[config.mk]
export PLATFORM = ihp-sg13g2
export DESIGN_NAME = bin2bcd_seq
export DESIGN_NICKNAME = d
export VERILOG_FILES = /design/src/rtl/bin2bcd_seq.sv
export SDC_FILE = /design/constraint.sdc
export NUM_CORES = 1
export LEC_CHECK = 0
export BUFFER_PORTS_ARGS = -buffer_cell sg13g2_buf_2
export CAP_MARGIN = 10
export CORE_MARGIN = 35
export CORE_UTILIZATION = 57
export CTS_BUF_LIST = sg13g2_buf_16
export CTS_CLUSTER_SIZE = 6
export DETAILED_ROUTE_END_ITERATION = 6
export PLACE_DENSITY = 0.8
export SYNTH_ARGS = -nofsm -noshare
export SYNTH_HDL_FRONTEND = slang
export SYNTH_SLANG_ARGS = --single-unit
export TNS_END_PERCENT = 10
[constraint.sdc]
create_clock -name clk -period 2.05 [get_ports clk]
set_input_delay 0.41 -clock clk [delete_from_list [all_inputs] [get_ports clk]]
set_output_delay 0.41 -clock clk [all_outputs]
set_load 0.05 [all_outputs]
[src/rtl/bin2bcd_seq.sv]
// Sequential signed-binary to packed-BCD converter (double dabble, one bit
// per clock). Emits the magnitude as BCD digits plus a separate sign flag
// for the seven-segment encoder chain.
module bin2bcd_seq #(
  parameter int WIDTH  = 16,
  parameter int DIGITS = 5
) (
  input  logic                  clk,
  input  logic                  rst,
  input  logic                  start,
  input  logic [WIDTH-1:0]      din,
  output logic                  busy,
  output logic                  done,
  output logic [4*DIGITS-1:0]   bcd,
  output logic                  neg
);

  localparam int CW = $clog2(WIDTH + 1);
  localparam int BW = 4 * DIGITS;

  typedef enum logic [1:0] {IDLE, SHIFT, FINISH} state_t;

  state_t          state_q, state_d;
  logic [BW-1:0]   acc_q, acc_d;
  logic [WIDTH-1:0] mag_q, mag_d;
  logic [CW-1:0]   cnt_q, cnt_d;
  logic            negr_q, negr_d;
  logic [BW-1:0]   bcd_q, bcd_d;
  logic            neg_q, neg_d;
  logic            done_q, done_d;
  logic [BW-1:0]   adj;

  assign busy = (state_q != IDLE);
  assign done = done_q;
  assign bcd  = bcd_q;
  assign neg  = neg_q;

  // Add-3 correction: every digit >= 5 is bumped so the following shift
  // carries correctly into the next decimal digit.
  always_comb begin
    adj = acc_q;
    for (int k = 0; k < DIGITS; k++) begin
      if (acc_q[4*k +: 4] >= 4'd5)
        adj[4*k +: 4] = acc_q[4*k +: 4] + 4'd3;
    end
  end

  // Next-state and datapath control; published outputs only move at FINISH.
  always_comb begin
    state_d = state_q;
    acc_d   = acc_q;
    mag_d   = mag_q;
    cnt_d   = cnt_q;
    negr_d  = negr_q;
    bcd_d   = bcd_q;
    neg_d   = neg_q;
    done_d  = 1'b0;
    unique case (state_q)
      IDLE: begin
        if (start) begin
          // Magnitude is taken as unsigned, so -2^(WIDTH-1) maps to 2^(WIDTH-1).
          negr_d  = din[WIDTH-1];
          mag_d   = din[WIDTH-1] ? (~din + WIDTH'(1)) : din;
          acc_d   = '0;
          cnt_d   = CW'(WIDTH - 1);
          state_d = SHIFT;
        end
      end
      SHIFT: begin
        acc_d = {adj[BW-2:0], mag_q[WIDTH-1]};
        mag_d = {mag_q[WIDTH-2:0], 1'b0};
        if (cnt_q == '0) state_d = FINISH;
        else             cnt_d   = cnt_q - CW'(1);
      end
      FINISH: begin
        bcd_d   = acc_q;
        neg_d   = negr_q;
        done_d  = 1'b1;
        state_d = IDLE;
      end
      default: state_d = IDLE;
    endcase
  end

  // State and datapath registers; reset aborts any conversion in flight.
  always_ff @(posedge clk) begin
    if (rst) begin
      state_q <= IDLE;
      acc_q   <= '0;
      mag_q   <= '0;
      cnt_q   <= '0;
      negr_q  <= 1'b0;
      bcd_q   <= '0;
      neg_q   <= 1'b0;
      done_q  <= 1'b0;
    end else begin
      state_q <= state_d;
      acc_q   <= acc_d;
      mag_q   <= mag_d;
      cnt_q   <= cnt_d;
      negr_q  <= negr_d;
      bcd_q   <= bcd_d;
      neg_q   <= neg_d;
      done_q  <= done_d;
    end
  end

endmodule

==> metrics, run 1 <==
WL per Instance 22.76 µm; footprint of the multi-input gates 0.002849 mm²; Arr. time, crit path 1500 ps; Final Util 74.71%; type of the worst setup path flop to flop; Pwr Density 463.5 mW/mm²; hold buffers post-CTS 0; Antenna Cells 0; drt drc 0; final slew viol count 0; worst-case clock buffer depth 2; clock slew at reported path FFs 20 ps; Die Wd 175.7 µm; count of final setup violators 0; die area 0.03085 mm²; syn avg cell area 15.56 µm²; first-pass GRT wire length 20510 µm; max-fanout violation count 1; synth unique cells 35; fillers 490; FP Rows 27; Least-Margin Pin Slew 380.0 ps; final hold viol count 0; Metal4 Resource Use GR 0.05663%; register bit total from synthesis 66; FF/Latch Area 0.003233 mm²; worst min-delay path class flop to flop; port bufs 41; run status finished, violations left; Die Span Y 175.7 µm; Nets 557; slack of the critical path 623.3 ps; core area 0.01078 mm²; Total GRT Usage 5.677%; hpwl dp 9620 µm; grt peak-use layer Metal2; Worst Skew 12.85 ps; post-CTS setup buffers 0; Tapcell Cnt 0; setup tns final 0 ps; I/O pin cnt 42; fraction of layout cells with a size suffix above 1 11.82%; Synth Instances 409; Area Overhead vs Synth 26.55%; Synth Cell Area 0.006363 mm²; First-pass DRT Iterations 4; drt via density 5.904; cts bufs inserted 17; unrepaired setup endpoints after global routing false; failing checks fanout limit; CTS root buf buf_16; clock latency on the worst-skew pair 220 ps; TritonCTS clock tree built; Max Cap Viol 0; Pleak 221.0 nW; sequential share of the synthesized area 50.82%; GR Util Metal3 8.488%; clock sinks 66; Vias 3247; initial antenna violation count 0; Warnings, synthesis 1; Final min period 1427 ps; startpoint types flop; total wire length 12520 µm; Critical Path End Type flop; dominant synthesized flop cell dfrbpq_1; Peak VDD IR 3972 µV; gpl congestion 0.4924; initial detailed-routing violation count 151; Initial Util 59.04%; CP required 2120 ps; final cell count without fillers 550; post_cts resized 0; Rel. slew slack 84.84%; Max Clock Freq 700.9 MHz; global route overflow 0; pin count of the biggest net entering global routing 17; Cells after DPL 519; post-route ant nets 0; crit-path max FO 8; grt Metal2 use 14.84%; pre-CTS setup slack 607.1 ps; vias in the first global route 3214; H-tree depth 4; crit share post-route 69.59%
-- synth_stat cells (3+ instances only) --
cell      instances  share of area [%]
and2_1            3               0.43
or2_1             7                1.0
o21ai_1          48                6.8
buf_1            13                1.5
nor2_1           29                3.3
nand2_1          76                8.7
nand4_1          14                2.4
nor3_1           11                1.6
xor2_1            7                1.6
dfrbpq_1         66                 51
inv_1            15                1.3
a22oi_1          17                2.9
nor4_1           12                2.1
a221oi_1          5                1.1
buf_4             3               0.68
nand2b_1          4               0.57
nand3_1           7                1.0
buf_2             6               0.86
a21oi_1          40                5.7
mux2_1            3               0.86
xnor2_1           5                1.1
-- metal layers --
layer   vias to the layer above  routed length (µm)
Metal4                        0                 514
Metal5                        -                   0
Metal2                     1433                6672
Metal3                      115                5333
Metal1                     1699                   -
-- cell usage in the layout (no fill, tap or decap), drive strengths merged, types with 7 or more instances in the layout --
master  netlist  routed
nand2        76      76
or2           8       8
tiehi         1      66
nor4         13      13
nand3         7       7
inv          15      29
a21oi        41      41
nand4        14      14
dfrbpq       66      66
nor3         12      12
nor2         30      30
xor2          7       7
a22oi        17      17
o21ai        48      48
buf          22      84
-- power by group --
group	total, mW	internal, mW	switching, mW
Sequential	1.83	1.81	0.0231
Combinational	0.216	0.0711	0.145
Clock	1.69	1.21	0.472
Total	3.73	3.09	0.640
-- cells by family (layout without fill, tap and decap cells) --
| logic type | Yosys count | after routing | synth area share [%] |
|---|---|---|---|
| AOI/OAI and AO/OA | 112 | 112 | 17.01 |
| buffers and inverters | 37 | 113 | 4.306 |
| xor gates and xnor gates | 12 | 12 | 2.738 |
| muxes | 3 | 3 | 0.8555 |
| and+or+nand+nor | 178 | 178 | 24.15 |
| DFF | 66 | 66 | 50.82 |
| other | 1 | 66 | 0.1141 |
-- final timing paths --
check / startpoint / endpoint / slack, ps / cells past startpoint
setup / recovery: state_q[0]$_SDFFE_PP0P_ / acc_q[15]$_SDFFE_PP0P_ / 620 / 5
hold / removal: bcd[10]$_SDFFE_PP0P_ / bcd[10]$_SDFFE_PP0P_ / 290 / 2
setup reg to reg: state_q[0]$_SDFFE_PP0P_ / acc_q[15]$_SDFFE_PP0P_ / 620 / 5
hold reg to reg: bcd[10]$_SDFFE_PP0P_ / bcd[10]$_SDFFE_PP0P_ / 290 / 2
-- stage by stage --
| stage | area (µm²) | hold slack (ps) | power (mW) |
|---|---|---|---|
| floorplan | 6835 | 263.6 | 1.987 |
| global placement | 7205 | 284.7 | 2.046 |
| detailed placement | 7205 | 291.3 | 2.053 |
| CTS | 8052 | 297.7 | 3.748 |
| global route | 8052 | 310.4 | 3.838 |
| finish | 8052 | 294.3 | 3.732 |
-- sequential cells by signal, indices dropped and copies added, names as in the netlist --
| name | cells |
|---|---|
| acc_q | 20 |
| bcd | 20 |
| cnt_q | 5 |
| done | 1 |
| mag_q | 16 |
| neg | 1 |
| negr_q | 1 |
| state_q | 2 |
-- final cells by class --
class	count	area share (%)
Multi-Input combinational cell	305	35.38
Sequential cell	66	40.15
Timing Repair Buffer	67	6.985
Clock buffer	17	9.576
Inverter	15	1.014
Tie cell	66	5.949
Clock inverter	14	0.9464
-- worst max-delay path: stages, from the launching register on --
cell and delay, ps:
dfrbpq_1 230, buf_1 180, nor2b_1 270, nand2_1 280, buf_1 220, o21ai_1 120
(Power assumes the default switching activity.)
==> inputs of run 2 (changes only) <==
Settings changed: ABC_AREA set to 1, PLACE_DENSITY 0.8 to 0.81.
Clock period 2.05 ns to 1.4 ns, I/O delays scaled along.
==> metrics, run 2 <==
clock slew at reported path FFs 20 ps; hpwl dp 9258 µm; count of final setup violators 0; Critical Path End Type flop; Synth Instances 402; Hold WS 254.4 ps; startpoint types input port; Final min period 1258 ps; global route overflow 0; crit-path max FO 4; Warnings, synthesis 1; worst hold path endpoint done$_SDFF_PP0_; Max Clock Freq 794.9 MHz; Post-synth top cells o21ai_1, dfrbpq_1, inv_1, nand2_1, a21oi_1; Total GRT Usage 5.797%; post-route ant nets 0; total wire length 12160 µm; routed wl Metal4 506 µm; crit share post-route 89.86%; Area Overhead vs Synth 31.71%; unrepaired setup endpoints after global routing false; Metal2 WL 6787 µm; type of the worst setup path input port to flop; Cells after DPL 531; top cells by area, synth dfrbpq_1, o21ai_1, nand2_1; wire length on Metal3 4864 µm; H-tree depth 4; TritonCTS clock tree built; Antenna Cells 0; syn avg cell area 14.87 µm²; core area 0.01005 mm²; drt via density 5.502; Worst Skew 15.45 ps; CP required 1480 ps; first-pass GRT wire length 19240 µm; pin count of the biggest net entering global routing 17; initial antenna violation count 0; dominant synthesized flop cell dfrbpq_1; failing checks fanout limit; sequential share of the synthesized area 54.08%; clock latency on the worst-skew pair 220 ps; fraction of layout cells with a size suffix above 1 11.92%; top routing layer used Metal4; I/O pin cnt 42; Arr. time, crit path 1340 ps; fillers 423; Least-Margin Pin Slew 200.6 ps; leading area contributor after synthesis dfrbpq_1; FF-to-FF setup slack 150 ps; top cell type's share of synthesized area 54.08%; Initial Util 59.50%; Nets 569; final hold viol count 0; Pwr Density 712.7 mW/mm²; Worst R2R End acc_q[12]$_SDFFE_PP0P_; Max Cap Viol 0; drt drc 0; Min-Delay Startpoint rst; Synth Cell Area 0.005978 mm²; register bit total from synthesis 66; Post-DP Area 0.007025 mm²; FP Rows 26; most common cell after layout, fill and taps aside inv_1; WL per Instance 21.63 µm; max-fanout violation count 1; CTS root buf buf_16; Die Span Y 172.4 µm; synth unique cells 20; die area 0.02973 mm²; commonest cells after routing, fill and taps aside inv_1, o21ai_1, dfrbpq_1, tiehi, nand2_1; Die Wd 172.4 µm; run status finished, violations left; worst r2r src state_q[0]$_SDFFE_PP0P_; setup tns final 0 ps; vias in the first global route 3012; Tapcell Cnt 0; cts bufs inserted 17; Pleak 188.9 nW; hold depth 2; most frequent cell after synthesis o21ai_1; worst-case clock buffer depth 2; final slew viol count 0; Vias 3092; worst min-delay path class input port to flop; Worst R2R Path Depth 8; clock sinks 66; fin area 0.007875 mm²; Peak VDD IR 4720 µV; Rel. slew slack 92.00%; port bufs 41; gpl congestion 0.4998; First-pass DRT Iterations 4; final cell count without fillers 562; initial detailed-routing violation count 206; hold buffers post-CTS 0
run 2: cell types whose count changed after synthesis, sizes merged, moves of 5 or more:
cell / previous run / this run
nand4: 14 / 2
nand2: 76 / 55
a21o: 1 / 6
buf: 22 / 16
nor4: 13 / 0
a22oi: 17 / 7
inv: 15 / 62
nor3: 12 / 6
o21ai: 48 / 74
or2: 8 / 0
nand3: 7 / 28
xor2: 7 / 0
run 2: cell type report:
cell class	count	area [µm²]	share of cell area, %
inverters	62	337.5	4.286
tie cells	66	479.0	6.083
multi-input cells	257	2284	29.01
clock buffers	17	771.1	9.793
flip-flops and latches	66	3233	41.06
clock inverters	14	76.20	0.9677
repair buffers	80	693.1	8.802
run 2: critical path: stages:
cell and delay, ps:
buf_2 60, nor2_2 60, nand4_1 140, nor3_2 110, nand3_1 130, nor3_2 150
nand4_1 190, nand3b_1 140, a21oi_1 70
run 2: power breakdown:
part	switching, mW	internal (mW)
combinational	0.288	0.127
sequential	0.0329	2.69
clock	0.693	1.78
total	1.01	4.60
run 2: repair_timing:
item	4_1_cts	5_1_grt
setup buffers	0	0
resized for setup	0	1
endpoints found under the setup margin	0	2
run 2: worst max-delay path by stage:
| stage | from | to | slack [ps] | cells past startpoint |
|---|---|---|---|---|
| 4_1_cts | state_q[0]$_SDFFE_PP0P_ | acc_q[11]$_SDFFE_PP0P_ | 110 | 8 |
| 2_1_floorplan | din[0] | mag_q[15]$_SDFFE_PP0P_ | 70 | 8 |
| 3_5_place_dp | din[0] | mag_q[15]$_SDFFE_PP0P_ | -60 | 9 |
| 6_report | din[0] | mag_q[15]$_SDFFE_PP0P_ | 140 | 9 |
| 5_1_grt | cnt_q[1]$_SDFFE_PP0P_ | cnt_q[1]$_SDFFE_PP0P_ | 8 | 10 |
| 3_3_place_gp | din[0] | mag_q[15]$_SDFFE_PP0P_ | -20 | 9 |
run 2: per-stage QoR:
step           total power, mW  worst slack (ps)  util [%]
2_1_floorplan            3.007             74.50         -
3_3_place_gp             3.136            -22.49     69.92
3_5_place_dp             3.153            -59.10     69.92
4_1_cts                  5.638             108.0     78.35
5_1_grt                  5.767             8.408     78.37
6_report                 5.612             141.9     78.37
run 2: cells by family (layout without fill, tap and decap cells):
| logic type | Yosys count | in the layout | synth area share [%] |
|---|---|---|---|
| xor+xnor | 5 | 5 | 1.214 |
| simple gates | 122 | 122 | 16.51 |
| other cells | 1 | 66 | 0.1214 |
| compound gates | 130 | 130 | 20.48 |
| buf+inv | 78 | 173 | 7.588 |
| flops | 66 | 66 | 54.08 |
run 2: metal layers:
layer   track usage, %  up-vias
Metal3           8.348      102
Metal5               0        -
Metal1               -     1639
Metal2           15.64     1351
Metal4               0        0
==> inputs of run 3 (changes only) <==
Settings changed: RECOVER_POWER set to 50.
==> metrics, run 3 (same netlist as run 2, synthesis figures left out) <==
run status finished, violations left; failing checks fanout limit; fraction of layout cells with a size suffix above 1 7.829%; cts bufs inserted 17; Worst R2R End acc_q[12]$_SDFFE_PP0P_; hpwl dp 9258 µm; post-route ant nets 0; total wire length 12080 µm; FF-to-FF setup slack 160 ps; drt via density 5.491; Die Span Y 172.4 µm; Worst Skew 4.764 ps; First-pass DRT Iterations 4; Area Overhead vs Synth 31.02%; TritonCTS clock tree built; count of final setup violators 0; max incr delay on CP 190 ps; routed wl Metal4 738 µm; pin count of the biggest net entering global routing 17; hold buffers post-CTS 0; drt drc 0; clock slew at reported path FFs 20 ps; Pleak 188.4 nW; unrepaired setup endpoints after global routing false; Least-Margin Pin Slew 238.1 ps; global route overflow 0; worst min-delay path class input port to flop; CP required 1480 ps; fin area 0.007833 mm²; Tapcell Cnt 0; port bufs 41; CTS root buf buf_16; Die Wd 172.4 µm; hold depth 2; type of the worst setup path input port to flop; fillers 434; clock sinks 66; Nets 569; Rel. slew slack 90.50%; Critical Path Source din[0]; worst r2r src state_q[0]$_SDFFE_PP0P_; Critical Path End Type flop; WL per Instance 21.50 µm; Pwr Density 714.8 mW/mm²; worst hold path endpoint done$_SDFF_PP0_; Min-Delay Startpoint rst; Initial Util 59.50%; most common cell after layout, fill and taps aside inv_1; wire length on Metal3 4754 µm; initial antenna violation count 0; crit-path max FO 4; startpoint types input port; final slew viol count 0; Vias 3086; Post-DP Area 0.007025 mm²; H-tree depth 4; clock latency on the worst-skew pair 210 ps; commonest cells after routing, fill and taps aside inv_1, o21ai_1, dfrbpq_1, tiehi, buf_1; Arr. time, crit path 1340 ps; final hold viol count 0; Antenna Cells 0; vias in the first global route 3012; first-pass GRT wire length 19240 µm; gpl congestion 0.4998; worst-case clock buffer depth 2; initial detailed-routing violation count 202; Final min period 1256 ps; FP Rows 26; Worst R2R Path Depth 8; cells along the critical path buf_2, nor2_2, nand4_1, nor3_2, nand3_1, nor3_2, nand4_1, nand3b_1, a21oi_1; Final Util 77.95%; Total GRT Usage 5.797%; max-fanout violation count 1; crit share post-route 89.69%; Max Clock Freq 796.4 MHz; Max Cap Viol 0; CP bufs+invs 1; Metal2 WL 6589 µm; critical path's top delay family simple AND/OR/NAND/NOR gates; core area 0.01005 mm²; I/O pin cnt 42; Peak VDD IR 4663 µV; die area 0.02973 mm²; critical path's slowest cell nand4_1
-- run 3: metrics by stage --
| step | setup slack [ps] | power [mW] | setup TNS (ps) | instances | hold WS, ps |
|---|---|---|---|---|---|
| 2_1_floorplan | 74.50 | 3.007 | 0 | 467 | 248.9 |
| 3_3_place_gp | -22.49 | 3.136 | -22.49 | 531 | 263.5 |
| 3_5_place_dp | -59.10 | 3.153 | -193.3 | 531 | 272.0 |
| 4_1_cts | 108.0 | 5.638 | 0 | 562 | 246.6 |
| 5_1_grt | 8.408 | 5.760 | 0 | 562 | 256.6 |
| 6_report | 144.4 | 5.599 | 0 | 562 | 251.6 |
-- run 3: worst max path at each step --
| stage | endpoint | depth (start not counted) | slack (ps) |
|---|---|---|---|
| final | mag_q[15]$_SDFFE_PP0P_ | 9 | 140 |
| after global routing | cnt_q[1]$_SDFFE_PP0P_ | 10 | 8 |
| after CTS | acc_q[11]$_SDFFE_PP0P_ | 8 | 110 |
| after detailed placement | mag_q[15]$_SDFFE_PP0P_ | 9 | -60 |
| after global placement | mag_q[15]$_SDFFE_PP0P_ | 9 | -20 |
| after floorplan | mag_q[15]$_SDFFE_PP0P_ | 8 | 70 |
-- run 3: final cells by class --
type	instances	area (µm²)	area share, %
clock buffer	17	771.1	9.845
inverter	62	337.5	4.309
timing repair buffer	80	651.4	8.316
multi-input combinational	257	2284	29.16
sequential	66	3233	41.28
tie	66	479.0	6.115
clock inverter	14	76.20	0.9729
-- run 3: where the power goes --
| group | total, mW | switching (mW) | internal (mW) |
|---|---|---|---|
| clock network | 2.46 | 0.686 | 1.78 |
| logic | 0.408 | 0.287 | 0.121 |
| registers | 2.73 | 0.0319 | 2.69 |
| total | 5.60 | 1.01 | 4.59 |
-- run 3: per-layer routing --
layer | vias to the layer above | part of all wire (%) | GRT usage [%]
Metal5 | - | 0 | 0
Metal4 | 0 | 6.1 | 0
Metal3 | 114 | 39 | 8.348
Metal2 | 1336 | 55 | 15.64
Metal1 | 1636 | - | -
-- run 3: repair_timing --
| item | 4_1_cts | 5_1_grt |
|---|---|---|
| setup buffers | 0 | 0 |
| endpoints found under the setup margin | 0 | 2 |
| resized for setup | 0 | 1 |
